### config.mk
export PLATFORM = asap7
export DESIGN_NAME = fetch_unit
export DESIGN_NICKNAME = d
export VERILOG_FILES = /design/src/rtl/core_pkg.sv /design/src/rtl/fetch_queue.sv /design/src/rtl/fetch_unit.sv
export SDC_FILE = /design/constraint.sdc
export NUM_CORES = 1
export LEC_CHECK = 0
export BUFFER_PORTS_ARGS = -buffer_cell BUFx4_ASAP7_75t_R
export CAP_MARGIN = 10
export CORE_MARGIN = 1.2
export CORE_UTILIZATION = 40
export CORNER = TC
export CTS_BUF_LIST = BUFx8_ASAP7_75t_R BUFx16f_ASAP7_75t_R
export DETAILED_ROUTE_END_ITERATION = 10
export SLEW_MARGIN = 25
export SYNTH_ARGS = -nofsm -noshare
export SYNTH_HDL_FRONTEND = slang
export SYNTH_HIERARCHICAL = 1
export SYNTH_MINIMUM_KEEP_SIZE = 0
export SYNTH_SLANG_ARGS = --single-unit
### constraint.sdc
# times in ps, capacitances in fF
create_clock -name clk -period 730 [get_ports clk]
set_input_delay 36.5 -clock clk [delete_from_list [all_inputs] [get_ports clk]]
set_output_delay 36.5 -clock clk [all_outputs]
set_load 2 [all_outputs]
### src/rtl/core_pkg.sv
// Shared core types and widths used by the fetch front end.
package core_pkg;

  localparam int XLEN        = 32;
  localparam int INSTR_W     = 32;
  localparam int FETCH_WIDTH = 2;

  typedef struct packed {
    logic [INSTR_W-1:0] instr;
    logic [XLEN-1:0]    pc;
  } fq_entry_t;

endpackage

### src/rtl/fetch_queue.sv
// Circular fetch queue: two entries pushed per write, up to two popped per cycle,
// head and head+1 presented combinationally.
module fetch_queue
  import core_pkg::*;
#(
  parameter int DEPTH = 8,
  localparam int PW   = $clog2(DEPTH),
  localparam int CW   = PW + 1
) (
  input  logic      clk,
  input  logic      reset,
  input  logic      push_en,
  input  fq_entry_t push_data [FETCH_WIDTH],
  input  logic [1:0] pop_cnt,
  input  logic      clear,
  output logic [CW-1:0] count,
  output fq_entry_t head [FETCH_WIDTH]
);

  fq_entry_t     mem [DEPTH];
  logic [PW-1:0] rd_ptr;
  logic [PW-1:0] wr_ptr;

  // NOTE: the storage array is deliberately not reset; an entry is only ever
  // observed when count says it is valid, so resetting it would add fanout for nothing.
  always_ff @(posedge clk) begin
    if (push_en && !clear) begin
      mem[wr_ptr]          <= push_data[0];
      mem[wr_ptr + PW'(1)] <= push_data[1];
    end
  end

  always_ff @(posedge clk or negedge reset) begin
    if (!reset) begin
      rd_ptr <= '0;
      wr_ptr <= '0;
      count  <= '0;
    end else if (clear) begin
      rd_ptr <= '0;
      wr_ptr <= '0;
      count  <= '0;
    end else begin
      if (push_en) wr_ptr <= wr_ptr + PW'(2);
      rd_ptr <= rd_ptr + PW'(pop_cnt);
      count  <= count + (push_en ? CW'(2) : CW'(0)) - CW'(pop_cnt);
    end
  end

  assign head[0] = mem[rd_ptr];
  assign head[1] = mem[rd_ptr + PW'(1)];

endmodule

### src/rtl/fetch_unit.sv
// Dual-lane fetch front end: PC, paired imem requests under queue credit,
// flush/redirect handling with in-flight response drop, two-lane decode output.
module fetch_unit
  import core_pkg::*;
#(
  parameter logic [XLEN-1:0] RESET_PC = 32'h0,
  parameter int              FQ_DEPTH = 8
) (
  input  logic                   clk,
  input  logic                   reset,
  output logic                   imem_ren,
  output logic [XLEN-1:0]        imem_addr0,
  output logic [XLEN-1:0]        imem_addr1,
  input  logic                   imem_valid,
  input  logic [INSTR_W-1:0]     imem_rdata0,
  input  logic [INSTR_W-1:0]     imem_rdata1,
  input  logic                   flush_pipeline,
  input  logic [XLEN-1:0]        flush_pc,
  input  logic                   redirect_en,
  input  logic [XLEN-1:0]        redirect_pc,
  input  logic                   decode_ready,
  output logic [FETCH_WIDTH-1:0] if_valid,
  output logic [INSTR_W-1:0]     if_instr [FETCH_WIDTH],
  output logic [XLEN-1:0]        if_pc    [FETCH_WIDTH],
  output logic                   fetch_stall
);

  localparam int              CW         = $clog2(FQ_DEPTH) + 1;
  localparam logic [CW:0]     CREDIT_MAX = (CW+1)'(FQ_DEPTH - 2);

  logic [XLEN-1:0] pc;
  logic [XLEN-1:0] req_pc;
  logic            outstanding;
  logic            drop;

  logic            redir;
  logic [XLEN-1:0] target;
  logic [CW:0]     credit;
  logic            credit_ok;
  logic            can_issue;
  logic            push_en;
  logic [1:0]      pop_cnt;
  logic [CW-1:0]   fq_count;
  fq_entry_t       push_data [FETCH_WIDTH];
  fq_entry_t       head      [FETCH_WIDTH];

  // NOTE: every signal in this block is assigned on every path, so no latch can be inferred.
  always_comb begin
    redir     = flush_pipeline || redirect_en;
    target    = flush_pipeline ? flush_pc : redirect_pc;
    // A response returning this cycle still holds its two slots of credit.
    credit    = {1'b0, fq_count} + (outstanding ? (CW+1)'(2) : (CW+1)'(0));
    credit_ok = (credit <= CREDIT_MAX);
    can_issue = !outstanding || imem_valid;
    imem_ren    = reset && !redir && credit_ok && can_issue;
    fetch_stall = reset && !redir && !credit_ok;
    push_en   = imem_valid && outstanding && !drop && !redir;
    if_valid  = redir ? '0 : {fq_count >= CW'(2), fq_count != '0};
    pop_cnt   = decode_ready ? ({1'b0, if_valid[0]} + {1'b0, if_valid[1]}) : 2'd0;
    push_data[0] = '{instr: imem_rdata0, pc: req_pc};
    push_data[1] = '{instr: imem_rdata1, pc: req_pc + XLEN'(4)};
  end

  // NOTE: non-blocking updates let a later assignment in the same edge override an
  // earlier one, so a new request sets outstanding even as the previous response clears it.
  always_ff @(posedge clk or negedge reset) begin
    if (!reset) begin
      pc          <= RESET_PC;
      req_pc      <= RESET_PC;
      outstanding <= 1'b0;
      drop        <= 1'b0;
    end else if (redir) begin
      pc          <= target & ~XLEN'(3);
      outstanding <= outstanding && !imem_valid;
      drop        <= outstanding && !imem_valid;
    end else begin
      if (imem_valid && outstanding) begin
        outstanding <= 1'b0;
        drop        <= 1'b0;
      end
      if (imem_ren) begin
        outstanding <= 1'b1;
        req_pc      <= pc;
        pc          <= pc + XLEN'(8);
      end
    end
  end

  fetch_queue #(.DEPTH(FQ_DEPTH)) u_fetch_queue (
    .clk       (clk),
    .reset     (reset),
    .push_en   (push_en),
    .push_data (push_data),
    .pop_cnt   (pop_cnt),
    .clear     (redir),
    .count     (fq_count),
    .head      (head)
  );

  assign imem_addr0  = pc;
  assign imem_addr1  = pc + XLEN'(4);
  assign if_instr[0] = head[0].instr;
  assign if_instr[1] = head[1].instr;
  assign if_pc[0]    = head[0].pc;
  assign if_pc[1]    = head[1].pc;

endmodule

## Word level (Yosys, flattened, before mapping)

Memory sizes are Yosys's and may differ from the RTL's.
Index checks and enable logic that the tools add are counted.
W data, S select, Z words.

- Register bits after elaboration: 76
- Bits in latches: 0
- Memory bits (writable): 512
- Memory bits (read-only): 0
- Output and inout port bits: 196
- Logic and storage cells: 61
- Memories kept: 1

- $add $sub $neg: 11
- Multiply operators: 0
- Div/mod/pow operators: 0
- Order comparisons: 2
- Eq/ne operators: 0
- Shift operators: 0
- Muxes and demuxes: 17
- Bitwise gates (word level): 1
- Reduce and logical (&&, ||, !) cells: 22

Memory list:

| memory | depth | width | read ports | clocked after Yosys merged registers in | write ports | line | RTL |
|---|---|---|---|---|---|---|---|
| u_fetch_queue.mem | 8 | 64 | 2 | 0 | 2 | fetch_queue.sv:20 | `fq_entry_t mem [DEPTH];` |

Operator list:

| kind | count |
|---|---|
| $mux W32 | 3 |
| $add A32 B3 Y32 const B | 2 |
| $add A32 B4 Y32 const B | 1 |
| $logic_and A1 B1 Y1 | 9 |
| $mux W3 | 3 |
| $mux W2 | 4 |
| $add A3 B1 Y3 const B | 2 |
| $mux W1 | 6 |
| $reduce_bool A2 Y1 | 3 |
| $add A4 B2 Y5 | 1 |
| $le A5 B3 Y1 const B | 1 |
| $logic_not A1 Y1 | 5 |
| $add A4 B4 Y4 | 1 |
| $ge A4 B2 Y1 const B | 1 |
| $mux W4 | 1 |
| $reduce_bool A4 Y1 | 1 |
| $sub A4 B2 Y4 | 1 |
| $add A3 B2 Y3 | 1 |
| $add A3 B2 Y3 const B | 1 |
| $reduce_bool A3 Y1 | 1 |
| $add A1 B1 Y2 | 1 |
| $logic_or A1 B1 Y1 | 2 |
| $reduce_and A2 Y1 | 1 |
| $not A1 Y1 | 1 |

## Depth between registers and ports, before layout

Gate-level depths: netlist of the first run.

- Depth after elaboration: 7
- Depth in mapped cells: 12

## Hierarchy

Netlist of the first run, hierarchy kept.

Modules (own cells, without submodules):

| module | instances | cells an instance | area an instance (µm²) |
|---|---|---|---|
| fetch_queue | 1 | 3605 | 416.711 |
| fetch_unit | 1 | 586 | 73.469 |

## Worst setup path before layout of the first run

OpenSTA, ideal clock, no wires.

- Kind: input to register
- Start point: in flush_pipeline
- End point: reg u_fetch_queue.count[3]
- Arrival time: 413.6 ps
- Data required time: 711.3 ps
- Path slack: 297.7 ps
- Cell stages on the path: 12
- Cell sequence: BUFx2 > NOR2x1 > BUFx2 > BUFx2 > AND4x1 > INVx2 > FAx1 > NAND2x1 > FAx1 > XNOR2x2 > XNOR2x2 > AND2x2

- Longest elaborated chain between the ends: 7

RTL lines:

| what | line | RTL |
|---|---|---|
| start: declaration | fetch_unit.sv:17 | `input logic flush_pipeline,` |
| $logic_or A1 B1 Y1 | fetch_unit.sv:49 | `redir = flush_pipeline \|\| redirect_en;` |
| $logic_not A1 Y1 | fetch_unit.sv:57 | `push_en = imem_valid && outstanding && !drop && !redir;` |
| $logic_and A1 B1 Y1 | fetch_unit.sv:57 |  |
| via push_en | fetch_unit.sv:41 | `logic push_en;` |
| $mux W2 | fetch_queue.sv:45 | `count <= count + (push_en ? CW'(2) : CW'(0)) - CW'(pop_cnt);` |
| $add A4 B4 Y4 | fetch_queue.sv:45 |  |
| $sub A4 B2 Y4 | fetch_queue.sv:45 |  |
| $mux W4 | fetch_queue.sv:38 | `end else if (clear) begin` |
| end signal: assignment | fetch_queue.sv:45 |  |
| end: declaration | fetch_queue.sv:16 | `output logic [CW-1:0] count,` |

The timed path passes the listed nets, and every way through them passes these cells.
A chain may end at the register's enable or synchronous reset.

==> summary.md, run 1 <==
| Metric | Value |
|---|---|
| Status | `finished, final reports clean` |
| Final Instance Area | `between 500 and 600 sq um` |
| RSZ-0062 raised after global routing | `false` |
| Cell taking the most area after synthesis | `DFFHQNx1` |
| I/O Buffers | `around 320` |
| CTS Root Buffer Type | `BUFx8` |
| Hold depth | `5` |
| Yosys reg bits | `just under 600` |
| Placed cells | `around 4600` |
| Max-Cap Viols | `0` |
| Worst EP arrival | `approximately 600 ps` |
| Clock share of power | `0.310` |
| Top layer in use | `M5` |
| HP Start | `flush_pc[8]` |
| Relative slew slack | `0.258` |
| YS warnings | `33` |
| CTS sink count | `between 500 and 600` |
| Skew-Pair Late Insertion Delay | `between 90 and 100 ps` |
| Pwr Density | `between 4000 and 5000 nW/um^2` |
| Worst-margin pin slew | `roughly 240 ps` |
| Crit path max fanout | `just over 100` |
| Seq. cell area | `between 150 and 200 sq um` |
| Worst Clk Skew | `10.1 ps` |
| Vias in the first global route | `between 30000 and 40000` |
| First-pass GRT wire length | `between 15000 and 20000 um` |
| Worst path required time | `694 ps` |
| Top FF cell, synth | `DFFHQNx1` |
| Share of cells above drive strength 1 | `0.348` |
| Chip Height | `approximately 37 um` |
| Iter 0 DRT Violations | `740` |
| Synth unique cells | `43` |
| Max frequency | `approximately 1.6 GHz` |
| Final hold violation count | `0` |
| 1st-pass router iterations | `4` |
| FP Rows | `between 100 and 150` |
| Die area | `1400 sq um` |
| Top cells by count, synth | `AO21x1 (723), DFFHQNx1 (512), INVx1 (449), NAND2x1 (381)` |
| Post-Route WL | `roughly 12000 um` |
| Post-synth top area share | `0.305` |
| Min cycle time layout | `about 630 ps` |
| Setup repair bufs after CTS | `0` |
| Switching Power | `around 0.65 mW` |
| Non-Filler Instances | `between 5000 and 6000` |
| Final Max Tran Viols | `0` |
| Final Net Count | `around 4800` |
| Peak VDD IR | `1750 uV` |
| Area contributors post-synth | `DFFHQNx1 (30%), AO21x1 (13%), OA21x2 (7.3%), NAND2x1 (6.8%), NOR2x1 (6.3%)` |
| Multi-input gate area | `around 270 sq um` |
| Crit Path Class | `flip-flop to primary output` |
| H-tree levels | `2` |
| Largest net degree at the start of global routing | `between 100 and 150` |
| WL M4 | `between 1000 and 1500 um` |
| Synthesized cell area | `between 400 and 500 sq um` |
| Setup violators final | `0` |
| Worst-path clk slew | `around 18 ps` |
| Post-synthesis sequential area ratio | `0.359` |
| Vias post-DR | `36500` |
| Internal | `~1.7 mW` |
| Core area | `~1200 sq um` |
| Count leader, synth | `AO21x1` |
| Part of the power in registers | `0.446` |
| M3 wire len | `about 5400 um` |
| Mapped Avg Cell Area | `approximately 0.12 sq um` |
| GP Congestion | `about 0.54` |
| Instance count of the mapped netlist | `4191` |
| Crit path from | `u_fetch_queue/rd_ptr[1]` |
| Starting utilization of the core area | `0.403` |
| Logic pwr share | `0.244` |
| Final ANT Viol Nets | `0` |
| CTS buffer count | `36` |
| Setup crit start kind | `flip-flop` |
| Area Overhead vs Synth | `13.0%` |
| Drc violations | `0` |
| Wirelength per Cell | `2.33 um` |
| Static Leak | `about 580 nW` |
| Net Sw Frac | `0.272` |
| GRT Residual Overflow | `0` |
| Post-layout util | `0.455` |
| Setup crit end kind | `primary output` |
| CTS tree | `done` |
| Worst Hold Class | `input pin to flip-flop` |
| Max clock buf depth | `3` |
| Setup TNS | `0 ps` |
| Fraction of registers with async set/reset | `0.122` |
| Die width | `around 37 um` |
| # IOs | `330` |
| DP HPWL | `between 7000 and 8000 um` |
| ANT cells | `0` |
| Final period util | `0.864` |
| Via density | `7.27` |
| GRT Total Usage | `0.0976` |
| Layout filler cell count | `6366` |
| R2R Path Start | `req_pc[2]` |
| Post-place instance area | `between 500 and 600 sq um` |
| M2 WL | `~5000 um` |
| R2R cell count | `7` |
-- power groups by stage --
stage / logic [mW] / registers (mW) / clock network [mW]
floorplan: 0.405 / 1.09 / 0
global placement: 0.555 / 1.10 / 0
detailed placement: 0.555 / 1.10 / 0
CTS: 0.587 / 1.07 / 0.753
global route: 0.613 / 1.07 / 0.782
finish: 0.584 / 1.07 / 0.743
-- repair_timing --
item / in CTS / in global routing
hold buffers: 319 / 0
hold endpoints to repair: 359 / 0
setup endpoints to repair: 0 / 0
-- flip-flops by register name, summed over array words and instances (netlist names) --
name                  cells
drop                      1
imem_addr0               30
outstanding               1
req_pc                   30
u_fetch_queue/count       4
u_fetch_queue/mem       512
u_fetch_queue/rd_ptr      3
u_fetch_queue/wr_ptr      2
-- through the flow --
stage / setup slack, ps / hold slack, ps / power, mW
2_1_floorplan: 298 / 15.3 / 1.49
3_3_place_gp: 235 / 65.4 / 1.65
3_5_place_dp: 237 / 65.2 / 1.65
4_1_cts: 135 / 0.0274 / 2.41
5_1_grt: 113 / 0.986 / 2.47
6_report: 99.3 / 9.56 / 2.40
-- area by class of cell --
cell class / instances / area share
clock inverters: 22 / 0.00337
tie cells: 91 / 0.00718
inverters: 452 / 0.0359
well taps: 323 / 0.0170
repair buffers: 698 / 0.117
multi-input cells: 2804 / 0.478
clock buffers: 44 / 0.0231
flip-flops and latches: 583 / 0.318
-- worst max-delay path, stage by stage, from the launching register on --
cell	delay, ps
DFFASRHQNx1	103
BUFx10	54
BUFx10	57
BUFx24	54
OA211x2	60
OA21x2	27
AO21x1	23
BUFx4	27
-- logic make-up (layout without fill, tap and decap cells) --
group                    Yosys count  count (layout)  synth area share
XOR/XNOR                          42              42            0.0139
AO/OA/AOI/OAI                   1340            1340             0.268
flip-flops                       583             583             0.359
AND/OR/NAND/NOR                 1419            1419             0.257
adder cells (fa/ha/maj)            3               3           0.00125
buffers and inverters            801            1216            0.0994
other                              3              91          0.000268
-- worst paths after layout --
kind,to,slack (ps)
worst min register to register,u_fetch_queue/mem[7][39],65
max in group asynchronous,imem_addr0[21],655
worst min-delay path,imem_addr0[8],10
min in group asynchronous,drop,14
worst max-delay path,if_instr[49],99
worst max register to register,u_fetch_queue/mem[7][30],265
-- per-layer routing --
layer | global-route usage | up-vias
M7 | 0 | -
M6 | 0 | 0
M5 | 0.0130 | 0
M4 | 0.0306 | 186
M3 | 0.191 | 1643
M2 | 0.241 | 19900
M1 | - | 14800
-- cell usage in the layout, fill, tap and decap left out, types with 21 or more instances in the layout --
cell type,Yosys,final
DFFASRHQNx1,71,71
NOR2x1,353,353
DFFHQNx1,512,512
OA21x2,353,353
BUFx3,59,25
BUFx16f,0,35
BUFx2,257,318
OAI21x1,21,21
TIEHIx1,2,71
OR2x2,25,25
AND2x2,235,235
AO21x1,723,723
OR4x1,86,86
AND3x1,268,268
OA211x2,202,202
XNOR2x2,36,36
NAND2x1,381,381
OR3x1,50,50
BUFx4,0,321
INVx1,449,449
Power figures use the tool's default switching activity.
==> run 2: changes to the inputs <==
--- a/config.mk
+++ b/config.mk
@@ -10,7 +10,7 @@
 export CORE_MARGIN = 1.2
 export CORE_UTILIZATION = 40
 export CORNER = TC
-export CTS_BUF_LIST = BUFx8_ASAP7_75t_R BUFx16f_ASAP7_75t_R
+export CTS_BUF_LIST = BUFx4_ASAP7_75t_R
 export DETAILED_ROUTE_END_ITERATION = 10
 export SLEW_MARGIN = 25
 export SYNTH_ARGS = -nofsm -noshare
==> summary.md, run 2 (synthesized netlist as in run 1, its figures left out) <==
| Metric | Value |
|---|---|
| ANT cells | `0 (unchanged)` |
| CTS tree | `done (unchanged)` |
| Pwr Density | `4310 nW/um^2 (was 4330 nW/um^2)` |
| Max clock buf depth | `3 (unchanged)` |
| Status | `finished, final reports clean (unchanged)` |
| Largest register FFs | `512 (unchanged)` |
| Post-Route WL | `12000 um (was 11700 um)` |
| Final period util | `0.886 (was 0.864)` |
| R2R Path Start | `outstanding (was req_pc[2])` |
| I/O Buffers | `321 (unchanged)` |
| CP most frequent cell | `BUFx10 (unchanged)` |
| Static Leak | `590 nW (was 578 nW)` |
| FP Rows | `129 (unchanged)` |
| Chip Height | `37.4 um (unchanged)` |
| Top delay family on crit path | `buffers and inverters (unchanged)` |
| Crit path from | `u_fetch_queue/rd_ptr[1] (unchanged)` |
| Setup crit end kind | `primary output (unchanged)` |
| Leading cell types in the layout, fill and taps excluded | `AO21x1 (723), DFFHQNx1 (512), BUFx4 (490) (was AO21x1 (723), DFFHQNx1 (512), INVx1 (449))` |
| Final WS setup | `83.3 ps (was 99.3 ps)` |
| Iter 0 DRT Violations | `809 (was 740)` |
| Share of cells above drive strength 1 | `0.385 (was 0.348)` |
| Via density | `7.13 (was 7.27)` |
| Worst path required time | `694 ps (about the same)` |
| CTS Root Buffer Type | `BUFx4 (was BUFx8)` |
| Wirelength per Cell | `2.25 um (was 2.33 um)` |
| Peak VDD IR | `1180 uV (was 1750 uV)` |
| CTS sink count | `583 (unchanged)` |
| Crit path max fanout | `102 (unchanged)` |
| # IOs | `330 (unchanged)` |
| Starting utilization of the core area | `0.403 (unchanged)` |
| 1st-pass router iterations | `4 (unchanged)` |
| RSZ-0062 raised after global routing | `false (unchanged)` |
| Drc violations | `0 (unchanged)` |
| Post-place instance area | `514 sq um (unchanged)` |
| Final hold violation count | `0 (unchanged)` |
| Largest Register | `u_fetch_queue/mem (unchanged)` |
| Worst path buffer plus inverter count | `4 (unchanged)` |
| CTS buffer count | `108 (was 36)` |
| HP Start | `flush_pipeline (was flush_pc[8])` |
| Worst Clk Skew | `10.0 ps (was 10.1 ps)` |
| Setup violators final | `0 (unchanged)` |
| Setup TNS | `0 ps (unchanged)` |
| Post-layout util | `0.468 (was 0.455)` |
| First-pass GRT wire length | `18200 um (was 17700 um)` |
| Hold buffer count at CTS | `474 (was 319)` |
| Area Overhead vs Synth | `16.2% (was 13.0%)` |
| Most common library cell in the layout ignoring fill and taps | `AO21x1 (unchanged)` |
| Slowest cell on the critical path | `DFFASRHQNx1 (unchanged)` |
| CP peak stage delay | `102 ps (was 103 ps)` |
| Worst EP arrival | `610 ps (was 594 ps)` |
| DP HPWL | `7220 um (unchanged)` |
| Vias in the first global route | `34200 (was 32700)` |
| GRT Total Usage | `0.100 (was 0.0976)` |
| Final Max Tran Viols | `0 (unchanged)` |
| Relative slew slack | `0.162 (was 0.258)` |
| Setup repair bufs after CTS | `0 (unchanged)` |
| Dpl ws | `237 ps (unchanged)` |
| H-tree levels | `3 (was 2)` |
| Die width | `37.4 um (unchanged)` |
| Fin Hold WS | `16.2 ps (was 9.56 ps)` |
| Vias post-DR | `37800 (was 36500)` |
| Worst-path clk slew | `18 ps (about the same)` |
| Max frequency | `1.55 GHz (was 1.59 GHz)` |
| Critical-path cell list | `BUFx10 > BUFx10 > BUFx24 > OA211x2 > OA21x2 > AO21x1 > BUFx4 (unchanged)` |
| Min cycle time layout | `647 ps (was 631 ps)` |
| Largest net degree at the start of global routing | `147 (unchanged)` |
| GP Congestion | `0.543 (unchanged)` |
| Worst Hold Class | `input pin to flip-flop (unchanged)` |
| Final ANT Viol Nets | `0 (unchanged)` |
| Die area | `1400 sq um (unchanged)` |
| Setup crit start kind | `flip-flop (unchanged)` |
| Crit Path Class | `flip-flop to primary output (unchanged)` |
| Final Instance Area | `570 sq um (was 554 sq um)` |
| Final Net Count | `5031 (was 4803)` |
| Skew-Pair Late Insertion Delay | `119 ps (was 99 ps)` |
| Core area | `1220 sq um (unchanged)` |
| Max-Cap Viols | `0 (unchanged)` |
| GRT Residual Overflow | `0 (unchanged)` |
| Worst-margin pin slew | `268 ps (was 238 ps)` |
[run 2: layout make-up]
class	count	area, sq um
fillers	6456	647
multi-input cells	2804	265
flip-flops and latches	583	176
repair buffers	854	76.2
inverters	452	19.9
clock buffers	169	17.2
well taps	323	9.42
tie cells	91	3.98
clock inverters	25	1.57
[run 2: final timing paths]
| path | slack [ps] | end | depth (start not counted) |
|---|---|---|---|
| max | 83 | if_instr[49] | 7 |
| min | 16 | imem_addr0[21] | 5 |
| max reg2reg | 267 | u_fetch_queue/mem[2][55] | 7 |
| min reg2reg | 66 | u_fetch_queue/mem[7][39] | 2 |
| max in group asynchronous | 642 | req_pc[25] | 7 |
| min in group asynchronous | 27 | drop | 7 |
[run 2: stage by stage]
step	power (mW)	cells
2_1_floorplan	1.49	4279
3_3_place_gp	1.65	4628
3_5_place_dp	1.65	4628
4_1_cts	2.47	5296
5_1_grt	2.54	5301
6_report	2.46	5301
[run 2: report_power, final]
part,internal [mW],switching [mW]
registers,1.01,0.0539
clock network,0.417,0.371
logic,0.360,0.241
total,1.79,0.665
[run 2: layer usage]
layer | track usage | vias to the layer above | wire, um
M1 | - | 15300 | -
M2 | 0.242 | 20400 | 5010
M3 | 0.195 | 1796 | 5490
M4 | 0.0329 | 275 | 1160
M5 | 0.0197 | 2 | 281
M6 | 0 | 0 | 0
M7 | 0 | - | 0
[run 2: tightest hold or removal path: cells and delay by family]
family / cells / cell delay (ps)
AO/OA/AOI/OAI: 2 / 27
buffers and inverters: 3 / 76
==> run 3: changes to the inputs <==
--- a/config.mk
+++ b/config.mk
@@ -18,3 +18,4 @@
 export SYNTH_HIERARCHICAL = 1
 export SYNTH_MINIMUM_KEEP_SIZE = 0
 export SYNTH_SLANG_ARGS = --single-unit
+export TNS_END_PERCENT = 50
==> constraint.sdc (replaced) <==
# times in ps, capacitances in fF
create_clock -name clk -period 730 [get_ports clk]
set_input_delay 146 -clock clk [delete_from_list [all_inputs] [get_ports clk]]
set_output_delay 146 -clock clk [all_outputs]
set_load 2 [all_outputs]
==> summary.md, run 3 (synthesized netlist as in run 1, its figures left out) <==
| Metric | Value |
|---|---|
| Vias in the first global route | `32100 (was 34200)` |
| Status | `finished, final reports clean (unchanged)` |
| Max-Cap Viols | `0 (unchanged)` |
| Largest Register | `u_fetch_queue/mem (unchanged)` |
| Via density | `7.38 (was 7.13)` |
| Max frequency | `1.45 GHz (was 1.55 GHz)` |
| Starting utilization of the core area | `0.403 (unchanged)` |
| CP peak stage delay | `65 ps (was 102 ps)` |
| Post-place instance area | `516 sq um (was 514 sq um)` |
| I/O Buffers | `321 (unchanged)` |
| Clock share of power | `0.312 (was 0.321)` |
| CTS buffer count | `106 (was 108)` |
| Net Sw Frac | `0.270 (was 0.271)` |
| H-tree levels | `3 (unchanged)` |
| Critical-path cell list | `BUFx10 > BUFx10 > OA21x2 > AND3x1 > OR4x1 > BUFx4 (was BUFx10 > BUFx10 > BUFx24 > OA211x2 > OA21x2 > AO21x1 > BUFx4)` |
| Pwr Density | `4420 nW/um^2 (was 4310 nW/um^2)` |
| Setup crit end kind | `primary output (unchanged)` |
| Slowest cell on the critical path | `DFFASRHQNx1 (unchanged)` |
| Min cycle time layout | `689 ps (was 647 ps)` |
| Power, Total | `2.36 mW (was 2.46 mW)` |
| Drc violations | `0 (unchanged)` |
| Worst Clk Skew | `8.82 ps (was 10.0 ps)` |
| Share of cells above drive strength 1 | `0.320 (was 0.385)` |
| Dpl ws | `145 ps (was 237 ps)` |
| Leading cell types in the layout, fill and taps excluded | `AO21x1 (723), DFFHQNx1 (512), BUFx4 (477) (was AO21x1 (723), DFFHQNx1 (512), BUFx4 (490))` |
| Final period util | `0.943 (was 0.886)` |
| Static Leak | `551 nW (was 590 nW)` |
| Max clock buf depth | `3 (unchanged)` |
| Largest net degree at the start of global routing | `177 (was 147)` |
| Final Net Count | `4569 (was 5031)` |
| CTS tree | `done (unchanged)` |
| 1st-pass router iterations | `4 (unchanged)` |
| Final hold violation count | `0 (unchanged)` |
| Setup crit start kind | `flip-flop (unchanged)` |
| GRT Residual Overflow | `0 (unchanged)` |
| Chip Height | `37.4 um (unchanged)` |
| Peak VDD IR | `986 uV (was 1180 uV)` |
| Wirelength per Cell | `2.43 um (was 2.25 um)` |
| ANT cells | `0 (unchanged)` |
| Post-CTS sizing | `0` |
| Worst Hold Class | `input pin to async pin (was input pin to flip-flop)` |
| Final Max Tran Viols | `0 (unchanged)` |
| DP HPWL | `7260 um (was 7220 um)` |
| RSZ-0062 raised after global routing | `false (unchanged)` |
| Final WS setup | `41.3 ps (was 83.3 ps)` |
| GRT Total Usage | `0.0981 (was 0.100)` |
| Worst-margin pin slew | `282 ps (was 268 ps)` |
| Part of the power in registers | `0.452 (was 0.435)` |
| Die width | `37.4 um (unchanged)` |
| # IOs | `330 (unchanged)` |
| Crit Path Class | `flip-flop to primary output (unchanged)` |
| Hold buffer count at CTS | `0 (was 474)` |
| Relative slew slack | `0.119 (was 0.162)` |
| Setup violators final | `0 (unchanged)` |
| Most common library cell in the layout ignoring fill and taps | `AO21x1 (unchanged)` |
| Vias post-DR | `35600 (was 37800)` |
| Worst EP arrival | `543 ps (was 610 ps)` |
| CTS sink count | `583 (unchanged)` |
| First-pass GRT wire length | `17600 um (was 18200 um)` |
| Switching Power | `0.636 mW (was 0.665 mW)` |
| Skew-Pair Late Insertion Delay | `115 ps (was 119 ps)` |
| Core area | `1220 sq um (unchanged)` |
| GP Congestion | `0.552 (was 0.543)` |
| CP most frequent cell | `BUFx10 (unchanged)` |
| Setup TNS | `0 ps (unchanged)` |
| Final ANT Viol Nets | `0 (unchanged)` |
| Final Instance Area | `534 sq um (was 570 sq um)` |
| Worst-path clk slew | `19 ps (was 18 ps)` |
| Die area | `1400 sq um (unchanged)` |
| Largest register FFs | `512 (unchanged)` |
| Setup repair bufs after CTS | `0 (unchanged)` |
| Internal | `1.72 mW (was 1.79 mW)` |
| Iter 0 DRT Violations | `758 (was 809)` |
| CTS Root Buffer Type | `BUFx4 (unchanged)` |
| FP Rows | `129 (unchanged)` |
| Post-Route WL | `11700 um (was 12000 um)` |
| Worst path required time | `584 ps (was 694 ps)` |
| Area Overhead vs Synth | `8.91% (was 16.2%)` |
| Layout filler cell count | `6479 (was 6456)` |
| Crit path max fanout | `122 (was 102)` |
| Logic pwr share | `0.236 (was 0.245)` |
==> run 3: stage by stage <==
step / util / instances / hold WS (ps)
after detailed placement: 0.424 / 4645 / 65.3
after global placement: 0.424 / 4643 / 65.2
after CTS: 0.438 / 4821 / 18.3
final: 0.439 / 4823 / 33.3
after floorplan: - / 4279 / 64.0
after global routing: 0.439 / 4823 / 15.7
==> run 3: worst paths after layout <==
path / slack [ps] / from / to / cells past startpoint
min in group clk: 59 / flush_pc[2] / imem_addr0[2] / 2
worst min-delay path: 33 / reset / u_fetch_queue/count[2] / 1
max in group asynchronous: 567 / reset / req_pc[29] / 2
worst max register to register: 263 / req_pc[2] / u_fetch_queue/mem[7][30] / 7
worst min register to register: 65 / u_fetch_queue/mem[7][37] / u_fetch_queue/mem[7][37] / 2
worst max-delay path: 41 / u_fetch_queue/rd_ptr[1] / if_pc[23] / 6
==> run 3: layer usage <==
layer  GRT usage  routed length [um]
M7             0                   0
M6             0                   0
M5        0.0177                 272
M4        0.0347                1070
M3         0.187                5260
M2         0.240                5110
==> run 3: power groups by stage <==
stage	sequential (mW)	combinational, mW	clock, mW
2_1_floorplan	1.09	0.405	0
3_3_place_gp	1.10	0.557	0
3_5_place_dp	1.10	0.557	0
4_1_cts	1.07	0.560	0.749
5_1_grt	1.07	0.583	0.785
6_report	1.07	0.556	0.736
==> run 3: cell type report <==
type	instances	area, sq um	area share
tap	323	9.42	0.0176
timing repair buffer	394	42.1	0.0789
sequential	583	176	0.330
clock inverter	20	1.21	0.00227
multi-input combinational	2804	265	0.497
tie	91	3.98	0.00746
clock buffer	156	15.9	0.0298
inverter	452	19.9	0.0373
==> run 3: worst max-delay path: cells and delay by family, from the launching register on <==
family,cells,cell delay (ps)
DFF,1,65
AOI/OAI and AO/OA,1,61
and+or+nand+nor,2,62
buffers and inverters,3,140
